### config.mk
export PLATFORM = asap7
export DESIGN_NAME = mutex_requester_5
export DESIGN_NICKNAME = d
export VERILOG_FILES = /design/src/rtl/mutex_requester_5.sv
export SDC_FILE = /design/constraint.sdc
export NUM_CORES = 1
export LEC_CHECK = 0
export ABC_AREA = 1
export BUFFER_PORTS_ARGS = -buffer_cell BUFx3_ASAP7_75t_R
export CAP_MARGIN = 30
export CORE_MARGIN = 2.5
export CORE_UTILIZATION = 60
export CORNER = TC
export DETAILED_ROUTE_END_ITERATION = 6
export HOLD_SLACK_MARGIN = 2.0
export PLACE_DENSITY_LB_ADDON = 0.15
export SYNTH_ARGS = -nofsm -noshare
export SYNTH_HDL_FRONTEND = slang
export SYNTH_SLANG_ARGS = --single-unit
### constraint.sdc
# times in ps, capacitances in fF
create_clock -name CLK -period 380 [get_ports CLK]
set_input_delay 38 -clock CLK [delete_from_list [all_inputs] [get_ports CLK]]
set_output_delay 38 -clock CLK [all_outputs]
set_load 1 [all_outputs]
### src/rtl/mutex_requester_5.sv
// mutex_requester_5: synchronous five-channel client for the async mutex arbiter.
// Drives requests, synchronises grants, times each hold and flags exclusion faults.
module mutex_requester_5 #(
    parameter int SYNC_STAGES = 2,
    parameter int HOLD_W      = 8
) (
    input  logic                CLK,
    input  logic                RST_N,
    input  logic [4:0]          START,
    input  logic [5*HOLD_W-1:0] HOLD_LEN,
    input  logic                CLR_ERR,
    output logic [4:0]          REQ,
    input  logic [4:0]          GNT,
    output logic [4:0]          BUSY,
    output logic [4:0]          DONE,
    output logic [2:0]          OWNER,
    output logic                ERR_MULTI,
    output logic                ERR_PROTO
);
    typedef enum logic [1:0] {IDLE, WAIT, HOLD, REL} state_e;

    state_e            state_q [5];
    state_e            state_d [5];
    logic [HOLD_W-1:0] len_q   [5];
    logic [HOLD_W-1:0] len_d   [5];
    logic [HOLD_W-1:0] cnt_q   [5];
    logic [HOLD_W-1:0] cnt_d   [5];
    logic [HOLD_W-1:0] slice;

    logic [SYNC_STAGES-1:0][4:0] sync_q;
    logic [4:0] gs;
    logic [4:0] idle_m;
    logic [4:0] req_d, req_q;
    logic [4:0] done_d, done_q;
    logic       err_multi_d, err_multi_q;
    logic       err_proto_d, err_proto_q;

    assign gs = sync_q[SYNC_STAGES-1];

    always_ff @(posedge CLK or negedge RST_N) begin
        if (!RST_N) begin
            for (int i = 0; i < 5; i++) begin
                state_q[i] <= IDLE;
                len_q[i]   <= '0;
                cnt_q[i]   <= '0;
            end
            sync_q      <= '0;
            req_q       <= '0;
            done_q      <= '0;
            err_multi_q <= 1'b0;
            err_proto_q <= 1'b0;
        end else begin
            for (int i = 0; i < 5; i++) begin
                state_q[i] <= state_d[i];
                len_q[i]   <= len_d[i];
                cnt_q[i]   <= cnt_d[i];
            end
            sync_q      <= {sync_q[SYNC_STAGES-2:0], GNT};
            req_q       <= req_d;
            done_q      <= done_d;
            err_multi_q <= err_multi_d;
            err_proto_q <= err_proto_d;
        end
    end

    // REQ is registered from the next state so it never glitches toward the mutex
    always_comb begin
        req_d  = '0;
        done_d = '0;
        idle_m = '0;
        slice  = '0;
        for (int i = 0; i < 5; i++) begin
            state_d[i] = state_q[i];
            len_d[i]   = len_q[i];
            cnt_d[i]   = cnt_q[i];
            idle_m[i]  = (state_q[i] == IDLE);
            slice      = HOLD_LEN[i*HOLD_W +: HOLD_W];
            unique case (state_q[i])
                IDLE: begin
                    if (START[i]) begin
                        state_d[i] = WAIT;
                        len_d[i]   = (slice == '0) ? HOLD_W'(1) : slice;
                    end
                end
                WAIT: begin
                    if (gs[i]) begin
                        state_d[i] = HOLD;
                        cnt_d[i]   = len_q[i];
                    end
                end
                HOLD: begin
                    cnt_d[i] = cnt_q[i] - HOLD_W'(1);
                    if (cnt_q[i] == HOLD_W'(1)) begin
                        state_d[i] = REL;
                    end
                end
                REL: begin
                    if (!gs[i]) begin
                        state_d[i] = IDLE;
                        done_d[i]  = 1'b1;
                    end
                end
                default: ;
            endcase
            req_d[i] = (state_d[i] == WAIT) || (state_d[i] == HOLD);
        end
    end

    // a new error in the same cycle as CLR_ERR keeps the flag set
    always_comb begin
        err_multi_d = (|(gs & (gs - 5'd1))) | (err_multi_q & ~CLR_ERR);
        err_proto_d = (|(gs & idle_m)) | (err_proto_q & ~CLR_ERR);
    end

    always_comb begin
        OWNER = 3'd7;
        for (int i = 4; i >= 0; i--) begin
            if (state_q[i] == HOLD) begin
                OWNER = 3'(i);
            end
        end
    end

    assign REQ       = req_q;
    assign BUSY      = ~idle_m;
    assign DONE      = done_q;
    assign ERR_MULTI = err_multi_q;
    assign ERR_PROTO = err_proto_q;
endmodule

### asap7_excerpts/config.mk
# Excerpt of asap7/config.mk
# The design's config.mk overrides what is set with ?=.
export DONT_USE_CELLS          = *x1p*_ASAP7* *xp*_ASAP7*
export DONT_USE_CELLS          += SDF* ICG*
export IO_PLACER_H             ?= M4
export IO_PLACER_V             ?= M5
export MIN_ROUTING_LAYER       ?= M2
export MIN_CLK_ROUTING_LAYER   ?= M4
export MAX_ROUTING_LAYER       ?= M7
### asap7_excerpts/tech.lef
# Excerpt of asap7/lef/asap7_tech_1x_201209.lef
LAYER M1
  TYPE ROUTING ;
  DIRECTION VERTICAL ;
  PITCH 0.036 ;
  WIDTH 0.018 ;
END M1
LAYER M2
  TYPE ROUTING ;
  DIRECTION HORIZONTAL ;
  WIDTH 0.018 ;
  PITCH 0.045 0.036 ;
END M2
LAYER M3
  TYPE ROUTING ;
  DIRECTION VERTICAL ;
  PITCH 0.036 ;
  WIDTH 0.018 ;
END M3
LAYER M4
  TYPE ROUTING ;
  DIRECTION HORIZONTAL ;
  PITCH 0.048 ;
  WIDTH 0.024 ;
END M4
LAYER M5
  TYPE ROUTING ;
  DIRECTION VERTICAL ;
  PITCH 0.048 ;
  WIDTH 0.024 ;
END M5
LAYER M6
  TYPE ROUTING ;
  DIRECTION HORIZONTAL ;
  PITCH 0.064 ;
  WIDTH 0.032 ;
END M6
LAYER M7
  TYPE ROUTING ;
  DIRECTION VERTICAL ;
  PITCH 0.064 ;
  WIDTH 0.032 ;
  TYPE ROUTING ;
  DIRECTION VERTICAL ;
END M7
# Excerpt of asap7/lef/asap7sc7p5t_28_R_1x_220121a.lef
SITE asap7sc7p5t
  CLASS CORE ;
  SIZE 0.054 BY 0.270 ;
END asap7sc7p5t
### asap7_excerpts/setRC.tcl
# Excerpt of asap7/setRC.tcl
# kohm/um and fF/um, for estimates until the routed wires are extracted.
set_layer_rc -layer M2 -resistance 4.62311E-02 -capacitance 1.84542E-01
set_layer_rc -layer M3 -resistance 3.63251E-02 -capacitance 1.53955E-01
set_layer_rc -layer M4 -resistance 2.03083E-02 -capacitance 1.89434E-01
set_layer_rc -layer M5 -resistance 1.93005E-02 -capacitance 1.71593E-01
set_layer_rc -layer M6 -resistance 1.18619E-02 -capacitance 1.76146E-01
set_layer_rc -layer M7 -resistance 1.25311E-02 -capacitance 1.47030E-01
set_wire_rc -signal -resistance 3.23151E-02 -capacitance 1.73323E-01
set_wire_rc -clock -resistance 5.13971E-02 -capacitance 1.44549E-01
### asap7_excerpts/cells.lib
/* Parts of the Liberty data used for synthesis and timing (excerpt, values as in the source).
   Cells: for some kinds of gate, the type with the most total area after synthesis (run 1). Some
   cells of the worst setup path after layout (run 1) are included. Delay tables are given for some
   arcs of that path, cut to the rows and columns near its slews and loads. Further tables are
   examples, with their first few index points only. Units and nominal conditions, the same in each
   file, are given once. Other cells, attributes and tables are omitted. */
/* asap7/lib/NLDM/asap7sc7p5t_AO_RVT_TT_nldm_211120.lib.gz */
library (asap7sc7p5t_AO_RVT_TT_nldm_211120) {
  delay_model : table_lookup;
  capacitive_load_unit (1,ff);
  leakage_power_unit : "1pW";
  time_unit : "1ps";
  voltage_unit : "1V";
  nom_temperature : 25;
  nom_voltage : 0.7;
  operating_conditions (PVT_0P7V_25C) {
    process : 1;
    temperature : 25;
    voltage : 0.7;
  }
  cell (AO21x1_ASAP7_75t_R) {
    area : 0.08748;
    leakage_power () {
      value : 121.333;
    }
    pin (Y) {
      direction : output;
      function : "(A1 * A2) + (B)";
      max_capacitance : 46.08;
    }
    pin (A1) {
      direction : input;
      capacitance : 0.556025;
      rise_capacitance : 0.556025;
      fall_capacitance : 0.547479;
    }
    pin (A2) {
      direction : input;
      capacitance : 0.57002;
      rise_capacitance : 0.57002;
      fall_capacitance : 0.56961;
    }
    pin (B) {
      direction : input;
      capacitance : 0.570737;
      rise_capacitance : 0.56451;
      fall_capacitance : 0.570737;
    }
  }
}
/* asap7/lib/NLDM/asap7sc7p5t_INVBUF_RVT_TT_nldm_220122.lib.gz */
library (asap7sc7p5t_INVBUF_RVT_TT_nldm_211120) {
  lu_table_template (delay_template_7x7_x1) {
    variable_1 : input_net_transition;
    variable_2 : total_output_net_capacitance;
  }
  cell (BUFx3_ASAP7_75t_R) {
    area : 0.08748;
    pin (Y) {
      direction : output;
      function : "A";
      max_capacitance : 92.16;
      timing () {
        related_pin : "A";
        timing_sense : positive_unate;
        timing_type : combinational;
        cell_rise (delay_template_7x7_x1) {
          index_1 ("10, 20");
          index_2 ("1.44, 2.88, 5.76");
          values ( \
            "17.108, 19.5031, 23.7218", \
            "20.3993, 22.7706, 26.961" \
          );
        }
      }
    }
    pin (A) {
      direction : input;
      capacitance : 0.62959;
      rise_capacitance : 0.62959;
      fall_capacitance : 0.629566;
    }
  }
  cell (INVx1_ASAP7_75t_R) {
    area : 0.04374;
    pin (Y) {
      direction : output;
      function : "!A";
      max_capacitance : 46.08;
      timing () {
        related_pin : "A";
        timing_sense : negative_unate;
        timing_type : combinational;
        cell_rise (delay_template_7x7_x1) {
          index_1 ("40, 80");
          index_2 ("0.72, 1.44, 2.88");
          values ( \
            "15.6899, 20.6986, 28.2361", \
            "21.0838, 28.1233, 38.7407" \
          );
        }
      }
    }
    pin (A) {
      direction : input;
      capacitance : 0.619928;
      rise_capacitance : 0.619928;
      fall_capacitance : 0.619647;
    }
  }
  cell (INVx2_ASAP7_75t_R) {
    area : 0.05832;
    pin (Y) {
      direction : output;
      function : "!A";
      max_capacitance : 92.16;
      timing () {
        related_pin : "A";
        timing_sense : negative_unate;
        timing_type : combinational;
        cell_rise (delay_template_7x7_x1) {
          index_1 ("20, 40, 80");
          index_2 ("5.76, 11.52");
          values ( \
            "20.7805, 32.1129", \
            "27.8112, 39.6002", \
            "38.1003, 53.869" \
          );
        }
      }
    }
    pin (A) {
      direction : input;
      capacitance : 1.19281;
      rise_capacitance : 1.19281;
      fall_capacitance : 1.19161;
    }
  }
}
/* asap7/lib/NLDM/asap7sc7p5t_SEQ_RVT_TT_nldm_220123.lib */
library (asap7sc7p5t_SEQ_RVT_TT_nldm_220123) {
  lu_table_template (delay_template_7x7) {
    variable_1 : input_net_transition;
    variable_2 : total_output_net_capacitance;
  }
  power_lut_template (passive_power_template_7x1) {
    variable_1 : input_transition_time;
  }
  cell (DFFASRHQNx1_ASAP7_75t_R) {
    area : 0.37908;
    leakage_power () {
      value : 288.555;
    }
    pin (QN) {
      direction : output;
      function : "IQN";
      max_capacitance : 46.08;
      timing () {
        related_pin : "CLK";
        timing_sense : non_unate;
        timing_type : rising_edge;
        cell_fall (delay_template_7x7) {
          index_1 ("10, 20, 40");
          index_2 ("1.44, 2.88, 5.76");
          values ( \
            "59.8579, 68.9454, 82.3745", \
            "63.2169, 72.3062, 85.7377", \
            "68.8819, 77.9739, 91.4094" \
          );
        }
      }
    }
    pin (CLK) {
      direction : input;
      capacitance : 0.462899;
      rise_capacitance : 0.462899;
      fall_capacitance : 0.461096;
      internal_power () {
        when : "(!D * !RESETN * !SETN * !QN)";
        rise_power (passive_power_template_7x1) {
          index_1 ("5, 10");
          values ( \
            "0.267014, 0.264108" \
          );
        }
      }
    }
    pin (D) {
      direction : input;
      capacitance : 0.561679;
      rise_capacitance : 0.561679;
      fall_capacitance : 0.558755;
    }
    pin (RESETN) {
      direction : input;
      capacitance : 0.73979;
      rise_capacitance : 0.73979;
      fall_capacitance : 0.737324;
    }
    pin (SETN) {
      direction : input;
      capacitance : 1.07945;
      rise_capacitance : 1.07724;
      fall_capacitance : 1.07945;
    }
    ff (IQN,IQNN) {
      clear : "!SETN";
      clocked_on : "CLK";
      next_state : "!D";
      preset : "!RESETN";
    }
  }
}
/* asap7/lib/NLDM/asap7sc7p5t_SIMPLE_RVT_TT_nldm_211120.lib.gz */
library (asap7sc7p5t_SIMPLE_RVT_TT_nldm_211120) {
  lu_table_template (delay_template_7x7_x1) {
    variable_1 : input_net_transition;
    variable_2 : total_output_net_capacitance;
  }
  cell (AND4x1_ASAP7_75t_R) {
    area : 0.10206;
    pin (Y) {
      direction : output;
      function : "(A * B * C * D)";
      max_capacitance : 46.08;
      timing () {
        related_pin : "A";
        timing_sense : positive_unate;
        timing_type : combinational;
        cell_rise (delay_template_7x7_x1) {
          index_1 ("40, 80, 160");
          index_2 ("0.72, 1.44");
          values ( \
            "35.3455, 39.5415", \
            "42.5399, 46.7576", \
            "53.2209, 57.5079" \
          );
        }
      }
    }
    pin (A) {
      direction : input;
      capacitance : 0.59462;
      rise_capacitance : 0.593463;
      fall_capacitance : 0.59462;
    }
    pin (B) {
      direction : input;
      capacitance : 0.552521;
      rise_capacitance : 0.552521;
      fall_capacitance : 0.541169;
    }
    pin (C) {
      direction : input;
      capacitance : 0.549304;
      rise_capacitance : 0.549304;
      fall_capacitance : 0.53609;
    }
    pin (D) {
      direction : input;
      capacitance : 0.567779;
      rise_capacitance : 0.567779;
      fall_capacitance : 0.554802;
    }
  }
  cell (NOR2x1_ASAP7_75t_R) {
    area : 0.08748;
    leakage_power () {
      value : 82.0628;
    }
    pin (Y) {
      direction : output;
      function : "(!A * !B)";
      max_capacitance : 46.08;
      timing () {
        related_pin : "B";
        timing_sense : negative_unate;
        timing_type : combinational;
        cell_fall (delay_template_7x7_x1) {
          index_1 ("20, 40, 80");
          index_2 ("5.76, 11.52, 23.04");
          values ( \
            "29.299, 48.0189, 85.2409", \
            "36.3938, 55.0684, 92.5107", \
            "48.7026, 69.7167, 107.044" \
          );
        }
      }
    }
    pin (A) {
      direction : input;
      capacitance : 1.00136;
      rise_capacitance : 0.963743;
      fall_capacitance : 1.00136;
    }
    pin (B) {
      direction : input;
      capacitance : 1.01718;
      rise_capacitance : 1.01718;
      fall_capacitance : 1.01471;
    }
  }
}
== Word-level counts from Yosys, hierarchy flattened ==
Index checks and enable logic that the tools add are counted.

* Add/subtract/negate cells: 6
* Equality and inequality tests: 35
* Mux-type cells: 55
* Bitwise gates (word level): 8
* Reductions and logical operators: 32

{| class="wikitable"
|+ Operators by type and width
! kind !! number
|-
| two-way mux 8 bit || 10
|-
| case mux 8 bit (2 select lines) || 5
|-
| two-way mux 2 bit || 21
|-
| equality test 8 x 1 -> 1 bit, second input constant || 5
|-
| zero test 8 bit || 5
|-
| case mux 2 bit (4 select lines) || 5
|-
| subtractor 8 x 1 -> 8 bit, second input constant || 5
|-
| equality test 2 bit, second input constant || 15
|-
| equality test 2 x 1 -> 1 bit, second input constant || 10
|-
| AND reduction 2 bit || 10
|-
| two-way mux 3 bit || 4
|-
| bitwise AND 5 bit || 2
|-
| zero test 2 bit || 5
|-
| two-way mux 1 bit || 10
|-
| != test 2 bit, second input constant || 5
|-
| nonzero test 2 bit || 5
|-
| OR reduction 5 bit || 2
|-
| logical OR 1 bit || 5
|-
| inverter 5 bit || 1
|-
| subtractor 5 x 1 -> 5 bit, second input constant || 1
|-
| bitwise AND 1 bit || 2
|-
| OR 1 bit || 2
|-
| inverter 1 bit || 1
|}

* Flip-flop bits (word level): 112
* Output and inout port bits: 20
* Logic and storage cells: 157

== Depth between registers and ports, before layout ==
Gate-level depths: netlist (run 1).

* Depth after elaboration: 6
* Mapped depth: 9
* Gate-level depth less buffers: 8

== Worst setup path after synthesis (run 1) ==
OpenSTA, ideal clock, no wires.

* Kind: reg-to-output
* Start: register state_q[0] (netlist bit)
* End: output port OWNER[0]
* Arrival: 220.5 ps
* Slack: 121.5 ps
* Stages on the path, launching flop included: 6
* Cell sequence: DFFASRHQNx1 -> INVx1 -> NOR2x1 -> INVx1 -> OA21x2 -> OA21x2

* Longest elaborated chain between the ends: 6

{| class="wikitable"
|+ RTL lines
! element !! line !! text
|-
| from (decl) || 22 || <nowiki>state_e state_q [5];</nowiki>
|-
| from (signal, indexed assignment) || 54 || <nowiki>state_q[i] <= state_d[i];</nowiki>
|-
| equality test 2 bit || 118 || <nowiki>if (state_q[i] == HOLD) begin</nowiki>
|-
| two-way mux 2 bit || 118 ||
|-
| two-way mux 3 bit (4 in series) || 118 ||
|-
| to (decl) || 16 || <nowiki>output logic [2:0] OWNER,</nowiki>
|}

Every way passes these cells.

== Worst setup path in the final report (run 1) ==
* Start: register state_q[8] (netlist bit)
* End: output port OWNER[2]

* Longest elaborated chain between the ends: 2

{| class="wikitable"
|+ RTL lines
! element !! line
|-
| equality test 2 bit || 118
|-
| two-way mux 3 bit || 118
|}

Every way passes these cells.

== Cells and area after synthesis (run 1), for the excerpt's cell types ==
{| class="wikitable"
|+ Instances and area
! library cell !! number !! area (um2)
|-
| DFFASRHQNx1 || 112 || 42.457
|-
| AO21x1 || 91 || 7.961
|-
| NOR2x1 || 83 || 7.261
|-
| INVx1 || 72 || 3.149
|-
| BUFx3 || 5 || 0.437
|-
| AND4x1 || 3 || 0.306
|-
| INVx2 || 1 || 0.058
|-
| types not in the excerpt (29) || 261 || 28.081
|-
| all cells || 628 || 89.711
|}

== Worst setup path after layout (run 1), arc by arc ==
Extracted parasitics: loads include the wires, and delays are computed at the effective capacitance, not at the whole load.

* Kind: reg-to-output
* Launch clock arrival: 70.0 ps

{| class="wikitable"
|+ Arc by arc
! library cell !! pins !! edges !! wire delay to the input (ps) !! input transition (ps) !! fanout !! load (fF) !! cell delay (ps) !! arrival at the output (ps)
|-
| DFFASRHQNx1 || CLK to QN || rise to fall || 0.0 || 33.4 || 6 || 4.22 || 82.2 || 152.2
|-
| INVx1 || A to Y || fall to rise || 0.3 || 48.7 || 3 || 2.38 || 27.6 || 180.1
|-
| NOR2x1 || B to Y || rise to fall || 0.1 || 32.9 || 8 || 7.29 || 38.7 || 218.9
|-
| INVx2 || A to Y || fall to rise || 0.4 || 61.1 || 12 || 10.37 || 43.4 || 262.7
|-
| AND4x1 || A to Y || rise to rise || 2.2 || 61.3 || 1 || 0.67 || 38.9 || 303.8
|-
| BUFx3 || A to Y || rise to rise || 0.0 || 15.1 || 1 || 1.79 || 19.3 || 323.1
|}

* Arrival: 323.4 ps
* Required time: 342.0 ps
* Slack: 18.6 ps

==> summary.md, run 1 <==
| Metric | Value |
|---|---|
| Status | `finished clean` |
| Port Buffer Count | `72` |
| DR WL M3 | `around 940 um` |
| Routed vias/inst | `approximately 6.5` |
| Antenna viol nets, final | `0` |
| Power Internal | `1100 uW` |
| Slew Limit Fails | `0` |
| Worst setup SP type | `register` |
| CP arrival | `323 ps` |
| Share of cells above drive strength 1 | `0.293` |
| FF/Latch Area | `between 40 and 50 um2` |
| Slowest cell on the critical path | `DFFASRHQNx1` |
| Clock root buffer | `BUFx4` |
| Max Cap Viol | `0` |
| Yosys warnings | `1` |
| Worst Hold Class | `primary input to register` |
| Synth area leaders | `DFFASRHQNx1, AO21x1, NOR2x1` |
| Cell variety after synth | `36` |
| RSZ-0062 raised after global routing | `false` |
| Worst hold slack | `12.0 ps` |
| Clk Latency, worst-skew pair | `71 ps` |
| Critical path, cell by cell | `INVx1 -> NOR2x1 -> INVx2 -> AND4x1 -> BUFx3` |
| Max Fclk | `2.77 GHz` |
| Core area | `around 140 um2` |
| Gr ovfl total | `0` |
| Mapped Cells | `~630` |
| Setup TNS | `0 ps` |
| M4 wire length | `213 um` |
| Post-synth top area share | `0.473` |
| Area of the multi-input gates | `41.5 um2` |
| Die Wd | `17.2 um` |
| Flops & latches, synth | `between 100 and 150` |
| DP Wirelength | `1330 um` |
| DP Area | `102 um2` |
| Fin crit share | `0.951` |
| Fin util | `0.770` |
| Maximum vdd ir drop | `approximately 5.1 mV` |
| Routed WL per cell | `around 1.8 um` |
| Tmin final | `361 ps` |
| Total wire length | `1820 um` |
| Crit Path Max Fanout | `12` |
| Flop pwr share | `0.371` |
| Initial Util | `0.622` |
| Full die area | `just under 300 um2` |
| Req. time, crit path | `approximately 340 ps` |
| Sequential area share after synthesis | `0.473` |
| Crit-path leading delay family | `buffers and inverters` |
| Hold Vio Cnt, Final | `0` |
| CTS buffer count | `9` |
| Rows | `between 40 and 50` |
| Clock skew | `6.50 ps` |
| Worst slew pin tran | `163 ps` |
| Vias | `6439` |
| Worst setup margin | `18.6 ps` |
| Post-synthesis instance area | `89.7 um2` |
| Post-route cell area | `about 110 um2` |
| Syn avg cell area | `0.143 um2` |
| Final nets | `958` |
| Fill count | `709` |
| Clock Path Buffers | `2` |
| I/O pins | `between 70 and 80` |
| DR iter-0 viols | `between 150 and 200` |
| Comb power frac | `0.531` |
| Diode count | `0` |
| Clk sink count | `112` |
| Pre-antenna DRT Iters | `4` |
| Max H-tree Level | `3` |
| Total track usage | `0.0751` |
| Setup WS pre-CTS | `65.7 ps` |
| Vias in the first global route | `between 6000 and 7000` |
| Final Wtd Congestion | `approximately 0.55` |
| Final setup viols | `0` |
| Residual DRC | `0` |
| Sw frac | `0.440` |
| TritonCTS clock tree | `done` |
| Synth area leader | `DFFASRHQNx1` |
| Max incr delay on CP | `between 80 and 90 ps` |
| Slew margin rel. | `0.491` |
| Worst-path clk slew | `around 34 ps` |
| CP Class | `register to output port` |
| Wl on M2 | `approximately 610 um` |
| Critical path buffers and inverters | `3` |
| Area growth syn-to-layout | `23.9%` |
| CP endpoint kind | `output port` |
| Pleak | `0.0701 uW` |
| PwrDens | `approximately 18000 mW/mm2` |
| First-pass GRT wire length | `2980 um` |
| Largest net degree at the start of global routing | `65` |
| Clock group share of total power | `0.098` |
| Switching pwr | `865 uW` |
| Die outline height | `17.2 um` |
-- registers in the layout, indices dropped and copies added (netlist names) --
| name | flops |
|---|---|
| REQ | 5 |
| state_q | 10 |
| DONE | 5 |
| ERR_MULTI | 1 |
| gs | 5 |
| cnt_q | 40 |
| ERR_PROTO | 1 |
| len_q | 40 |
| sync_q | 5 |
-- stage by stage --
stage,cells,power (uW)
after floorplan,739,1630
after CTS,998,1970
after detailed placement,881,1760
after global routing,998,2040
after global placement,881,1740
final,998,1970
-- kinds of logic after synthesis --
kind of cell             share of synthesized area
AO/OA/AOI/OAI                                0.227
XOR/XNOR                                    0.0107
adder cells (fa/ha/maj)                    0.00146
buffers and inverters                       0.0642
flip-flops                                   0.473
other                                     0.000488
AND/OR/NAND/NOR                              0.223
-- power by group through the flow --
| stage | clock, uW | combinational [uW] | sequential [uW] |
|---|---|---|---|
| after detailed placement | 0 | 1010 | 743 |
| after global placement | 0 | 995 | 741 |
| after CTS | 195 | 1040 | 727 |
| after floorplan | 0 | 938 | 693 |
| after global routing | 204 | 1100 | 739 |
| final | 193 | 1040 | 729 |
-- metal layers --
metal  up-vias  GRT usage  share of wire
M7           -          0              0
M6           0          0              0
M5           0     0.0162          0.028
M4          52     0.0360           0.12
M3         374      0.160           0.52
M2        3511      0.151           0.33
M1        2502          -              -
-- cell type report --
class,instances,share of cell area
sequential,112,0.382
multi-input combinational,418,0.373
inverter,77,0.0327
tie,112,0.0441
timing repair buffer,175,0.126
tap,88,0.0231
clock buffer,10,0.00983
clock inverter,6,0.0101
-- placed cells by master (no fill, tap or decap), types with 2 or more instances in the layout --
cell type / n
AND4x1: 3
OAI22x1: 4
NAND2x2: 5
DFFASRHQNx1: 112
NOR2x2: 7
AOI21x1: 25
OR4x1: 5
NAND3x1: 2
INVx6: 2
AO32x1: 6
AOI22x1: 2
NAND2x1: 45
XOR2x2: 5
BUFx4: 9
OA21x2: 17
OR2x2: 4
TIEHIx1: 112
INVx1: 70
NOR3x1: 4
OR3x1: 13
AO22x1: 3
INVx2: 3
AND3x1: 15
NOR2x1: 83
OAI21x1: 47
INVx4: 3
BUFx3: 74
BUFx2: 100
AO21x1: 91
AND2x2: 28
-- path summary, 6_finish.rpt --
check	from	to	slack (ps)	cells after the start
hold / removal	GNT[2]	sync_q[2]$_DFF_PN0_	12	4
max in group asynchronous	RST_N	cnt_q[27]$_DFFE_PN0P_	251	4
setup reg to reg	state_q[4]$_DFF_PN0_	cnt_q[20]$_DFFE_PN0P_	87	6
min in group asynchronous	RST_N	state_q[8]$_DFF_PN0_	14	3
setup / recovery	state_q[8]$_DFF_PN0_	OWNER[2]	19	5
hold reg to reg	sync_q[3]$_DFF_PN0_	gs[3]$_DFF_PN0_	42	1
-- synth_stat cells, drive strengths merged --
master and instances:
BUF 20, INV 77, AO21 91, AOI22 2, DFFASRHQN 112, AO22 3, OA21 17, OAI22 4
XNOR2 1, MAJ 1, NOR2 90, NOR3 4, AND3 15, NAND2 50, TIEHI 1, AND4 3
AOI21 25, XOR2 5, NAND3 2, OAI21 47, OR2 4, AND2 28, OR3 13, OA22 1
AO32 6, OR4 5, AOI211 1
-- tightest hold or removal path, cell delays in order --
cell and delay (ps):
BUFx2 15, BUFx2 17, BUFx3 16, BUFx2 17
-- what timing repair did --
item,in CTS,in global routing
gates resized for setup,1,1
hold buffers,100,0
setup buffers,1,0
hold endpoints to repair,93,0
endpoints found under the setup margin,3,2
(Power assumes the default switching activity.)
==> run 2, diff against run 1 <==
--- a/config.mk
+++ b/config.mk
@@ -9,7 +9,7 @@
 export BUFFER_PORTS_ARGS = -buffer_cell BUFx3_ASAP7_75t_R
 export CAP_MARGIN = 30
 export CORE_MARGIN = 2.5
-export CORE_UTILIZATION = 60
+export CORE_UTILIZATION = 55
 export CORNER = TC
 export DETAILED_ROUTE_END_ITERATION = 6
 export HOLD_SLACK_MARGIN = 2.0
==> summary.md, run 2 (synthesis gave the netlist of run 1 again) <==
| Metric | Value |
|---|---|
| CTS buffer count | `9` |
| Clock Path Buffers | `2` |
| Clk sink count | `112` |
| Tmin final | `360 ps` |
| Slew margin rel. | `0.489` |
| Slew Limit Fails | `0` |
| Area growth syn-to-layout | `24.1%` |
| Hold Vio Cnt, Final | `0` |
| Final setup viols | `0` |
| Fill count | `approximately 800` |
| Port Buffer Count | `72` |
| Routed vias/inst | `6.39` |
| Fin util | `0.707` |
| CP endpoint kind | `output port` |
| Die Wd | `17.8 um` |
| M4 wire length | `189 um` |
| CP Class | `register to output port` |
| DP Wirelength | `1320 um` |
| Setup TNS | `0 ps` |
| Core area | `about 160 um2` |
| Worst setup SP type | `register` |
| Final Power | `1970 uW` |
| Clock skew | `6.43 ps` |
| Max H-tree Level | `3` |
| Clk Latency, worst-skew pair | `71 ps` |
| RSZ-0062 raised after global routing | `false` |
| Gr ovfl total | `0` |
| Most frequent cells in the layout | `DFFASRHQNx1, TIEHIx1, BUFx2, AO21x1, NOR2x1` |
| R2r setup slk | `81 ps` |
| Fin crit share | `0.948` |
| DR iter-0 viols | `179` |
| Die outline height | `between 15 and 20 um` |
| Status | `finished clean` |
| Worst Hold Class | `primary input to async pin` |
| FF-to-FF Start | `state_q[3]$_DFF_PN0_` |
| Area of the multi-input gates | `around 41 um2` |
| Total wire length | `1790 um` |
| FF/Latch Area | `42.5 um2` |
| Final Wtd Congestion | `around 0.54` |
| Register-to-Register Path Depth | `6` |
| Largest net degree at the start of global routing | `80` |
| Pre-antenna DRT Iters | `2` |
| CP arrival | `322 ps` |
| Worst-path clk slew | `32 ps` |
| PwrDens | `17600 mW/mm2` |
| Diode count | `0` |
| I/O pins | `73` |
| Full die area | `316 um2` |
| Max incr delay on CP | `82 ps` |
| Max Fclk | `2.78 GHz` |
| Wl on M2 | `695 um` |
| Worst slew pin tran | `roughly 160 ps` |
| Pleak | `0.0702 uW` |
| Share of cells above drive strength 1 | `0.293` |
| Placed Cells | `885` |
| Vias | `around 6400` |
| Residual DRC | `0` |
| Slowest cell on the critical path | `DFFASRHQNx1` |
| Max Cap Viol | `0` |
| Maximum vdd ir drop | `4.54 mV` |
| Total track usage | `0.0692` |
| Critical path, cell by cell | `INVx1 -> NOR2x1 -> INVx2 -> AND4x1 -> BUFx3` |
| DR WL M3 | `862 um` |
| Antenna viol nets, final | `0` |
| Rows | `46` |
| Clock root buffer | `BUFx4` |
| Final nets | `958` |
| First-pass GRT wire length | `2930 um` |
| Vias in the first global route | `6083` |
| Crit Path Max Fanout | `12` |
| Post-route insts no fill | `1002` |
| Req. time, crit path | `between 300 and 400 ps` |
| TritonCTS clock tree | `done` |
| Initial Util | `0.569` |
| Largest regs | `cnt_q: 40 flops, len_q: 40 flops, state_q: 10 flops` |
| Reg2reg end | `cnt_q[9]$_DFFE_PN0P_` |
| Routed WL per cell | `about 1.8 um` |
-- run 2: cell count changes in the layout (fill, tap and decap cells not counted) --
cell / delta
BUFx10: +1
CKINVDCx5p33: +1
CKINVDCx10: -1
INVx6: -1
-- run 2: timing repair --
item	4_1_cts	5_1_grt
endpoints found under the hold margin	78	2
gates resized for setup	2	0
hold buffers	98	2
setup endpoints to repair	3	0
setup buffers	1	0
-- run 2: critical path, delay by kind of cell (launching register included) --
family / cells / cell delay (ps)
buffers and inverters: 3 / 91
DFF: 1 / 82
and+or+nand+nor: 2 / 78
-- run 2: worst max path at each step --
stage,start,end,slack [ps],depth (start not counted)
detailed placement,state_q[1]$_DFF_PN0_,OWNER[0],63,5
floorplan,state_q[0]$_DFF_PN0_,OWNER[0],122,5
global route,state_q[8]$_DFF_PN0_,OWNER[2],0.3,5
CTS,state_q[0]$_DFF_PN0_,OWNER[0],17,6
finish,state_q[8]$_DFF_PN0_,OWNER[2],20,5
global placement,state_q[1]$_DFF_PN0_,OWNER[0],70,5
-- run 2: per-stage QoR --
stage	setup WS, ps	hold slack (ps)	cell area, um2
floorplan	122	16.8	94.6
global placement	69.9	42.1	102
detailed placement	63.4	42.2	102
CTS	17.4	2.52	111
global route	0.252	8.53	111
finish	19.7	13.0	111
-- run 2: power breakdown --
part           switching [uW]  leakage (uW)  total (uW)  internal [uW]
sequential                163        0.0196         729            566
clock                     124       0.00232         196           72.3
combinational             570        0.0483        1040            470
total                     857        0.0702        1970           1110
-- run 2: per-layer routing --
metal / GRT usage / share of wire / vias up
M4: 0.0287 / 0.11 / 47
M5: 0.0161 / 0.026 / 0
M3: 0.134 / 0.48 / 322
M6: 0 / 0 / 0
M2: 0.159 / 0.39 / 3527
M1: - / - / 2502
M7: 0 / 0 / -
-- run 2: final cells by class --
type | instances | share of cell area
multi-input cells | 418 | 0.372
well taps | 92 | 0.0241
clock buffers | 11 | 0.0117
inverters | 77 | 0.0326
repair buffers | 175 | 0.125
clock inverters | 5 | 0.00877
tie cells | 112 | 0.0440
flip-flops and latches | 112 | 0.381
==> run 3, diff against run 2 <==
--- a/config.mk
+++ b/config.mk
@@ -8,8 +8,10 @@
 export ABC_AREA = 1
 export BUFFER_PORTS_ARGS = -buffer_cell BUFx3_ASAP7_75t_R
 export CAP_MARGIN = 30
+export CELL_PAD_IN_SITES_DETAIL_PLACEMENT = 0
+export CELL_PAD_IN_SITES_GLOBAL_PLACEMENT = 1
 export CORE_MARGIN = 2.5
-export CORE_UTILIZATION = 55
+export CORE_UTILIZATION = 52
 export CORNER = TC
 export DETAILED_ROUTE_END_ITERATION = 6
 export HOLD_SLACK_MARGIN = 2.0
==> summary.md, run 3 (synthesis gave the netlist of run 1 again) <==
| Metric | Value |
|---|---|
| Pre-antenna DRT Iters | `4` |
| DP Wirelength | `1360 um` |
| CTS buffer count | `9` |
| Slew Limit Fails | `0` |
| Hold Vio Cnt, Final | `0` |
| Placed Cells | `887` |
| Largest regs | `cnt_q: 40 flops, len_q: 40 flops, state_q: 10 flops` |
| Total track usage | `0.0673` |
| Status | `finished clean` |
| Worst slew pin tran | `between 150 and 200 ps` |
| CP endpoint kind | `output port` |
| Clk sink count | `around 110` |
| Reg2reg end | `cnt_q[9]$_DFFE_PN0P_` |
| Routed WL per cell | `1.80 um` |
| Max Cap Viol | `0` |
| Gr ovfl total | `0` |
| TritonCTS clock tree | `done` |
| Tmin final | `360 ps` |
| PwrDens | `17600 mW/mm2` |
| Worst setup margin | `20.1 ps` |
| Crit Path Max Fanout | `12` |
| Die Wd | `18.1 um` |
| First-pass GRT wire length | `2900 um` |
| Slew margin rel. | `0.414` |
| Critical path, cell by cell | `INVx1 -> NOR2x1 -> INVx3 -> AND4x1 -> BUFx3` |
| Total wire length | `1810 um` |
| Residual DRC | `0` |
| Antenna viol nets, final | `0` |
| FF-to-FF Start | `state_q[3]$_DFF_PN0_` |
| DR iter-0 viols | `~140` |
| CP Class | `register to output port` |
| Largest net degree at the start of global routing | `71` |
| Register-to-Register Path Depth | `6` |
| Max incr delay on CP | `84 ps` |
| Clock root buffer | `BUFx4` |
| Hold_sp | `GNT[3]` |
| Final setup viols | `0` |
| Clock skew | `7.12 ps` |
| Core area | `166 um2` |
| Clock Path Buffers | `2` |
| R2r setup slk | `83 ps` |
| Crit-path leading delay family | `buffers and inverters` |
| Maximum vdd ir drop | `5.12 mV` |
| Area growth syn-to-layout | `25.1%` |
| Setup TNS | `0 ps` |
| Routed vias/inst | `6.30` |
| Share of cells above drive strength 1 | `0.295` |
| Full die area | `329 um2` |
| Initial Util | `0.541` |
| Final Wtd Congestion | `0.537` |
| Post-route insts no fill | `around 1000` |
| Clk Latency, worst-skew pair | `73 ps` |
| Die outline height | `18.1 um` |
| Vias | `6331` |
| Diode count | `0` |
| CP arrival | `322 ps` |
| Worst Hold Class | `primary input to register` |
| Pleak | `0.0706 uW` |
| Slowest cell on the critical path | `DFFASRHQNx1` |
| Most frequent cells in the layout | `DFFASRHQNx1, TIEHIx1, BUFx2, AO21x1, NOR2x1` |
| Worst-path clk slew | `40 ps` |
| Fill count | `846` |
| Max Fclk | `2.78 GHz` |
| RSZ-0062 raised after global routing | `false` |
| Req. time, crit path | `342 ps` |
| I/O pins | `73` |
| Worst setup SP type | `register` |
| Fin util | `0.677` |
| Port Buffer Count | `72` |
| Critical path buffers and inverters | `3` |
| Max H-tree Level | `3` |
| Rows | `between 40 and 50` |
| Final nets | `959` |
| Setup WS pre-CTS | `62.1 ps` |
| Vias in the first global route | `5946` |
| Fin crit share | `0.947` |
| Cell count of the worst hold path | `4` |
| Worst Hold Path EP | `sync_q[3]$_DFF_PN0_` |
-- run 3: worst min-delay path, delay by kind of cell --
kind | cells | cell delay, ps
buf+inv | 4 | 65
-- run 3: through the flow --
step	hold slack (ps)	power (uW)	instance area, um2
floorplan	16.8	1630	94.6
global placement	42.1	1740	102
detailed placement	42.2	1760	102
CTS	6.01	1980	112
global route	3.07	2060	112
finish	7.88	1980	112
-- run 3: timing repair --
action                                  CTS  global route
pin swaps                                 0             0
endpoints found under the hold margin    88             0
endpoints found under the setup margin    3             3
resized for setup                         2             2
setup buffers                             1             0
hold buffers                            101             0
-- run 3: how the worst max path moves through the flow --
stage | startpoint | end | slack, ps | depth (start not counted)
3_5_place_dp | state_q[1]$_DFF_PN0_ | OWNER[0] | 62 | 5
4_1_cts | state_q[8]$_DFF_PN0_ | OWNER[2] | 11 | 5
3_3_place_gp | state_q[1]$_DFF_PN0_ | OWNER[0] | 68 | 5
2_1_floorplan | state_q[0]$_DFF_PN0_ | OWNER[0] | 122 | 5
6_report | state_q[8]$_DFF_PN0_ | OWNER[2] | 20 | 5
5_1_grt | state_q[8]$_DFF_PN0_ | OWNER[2] | 6 | 5
-- run 3: power breakdown --
group	switching (uW)	internal, uW	total (uW)	leakage [uW]
Combinational	572	471	1040	0.0485
Sequential	163	565	728	0.0196
Clock	145	62.7	207	0.00257
Total	880	1100	1980	0.0706
-- run 3: final cells by class --
type | count | area (um2) | area share
sequential | 112 | 42.5 | 0.378
multi-input combinational | 418 | 41.5 | 0.370
timing repair buffer | 176 | 14.0 | 0.125
tie | 112 | 4.90 | 0.0437
inverter | 77 | 3.65 | 0.0325
tap | 94 | 2.74 | 0.0244
clock inverter | 7 | 2.01 | 0.0179
clock buffer | 9 | 0.919 | 0.00819
-- run 3: per-layer routing --
layer	global-route usage	part of all wire	vias to the layer above	routed length [um]
M1	-	-	2504	-
M2	0.152	0.39	3509	710
M3	0.132	0.48	274	872
M4	0.0288	0.094	44	170
M5	0.0150	0.029	0	53
M6	0	0	0	0
M7	0	0	-	0
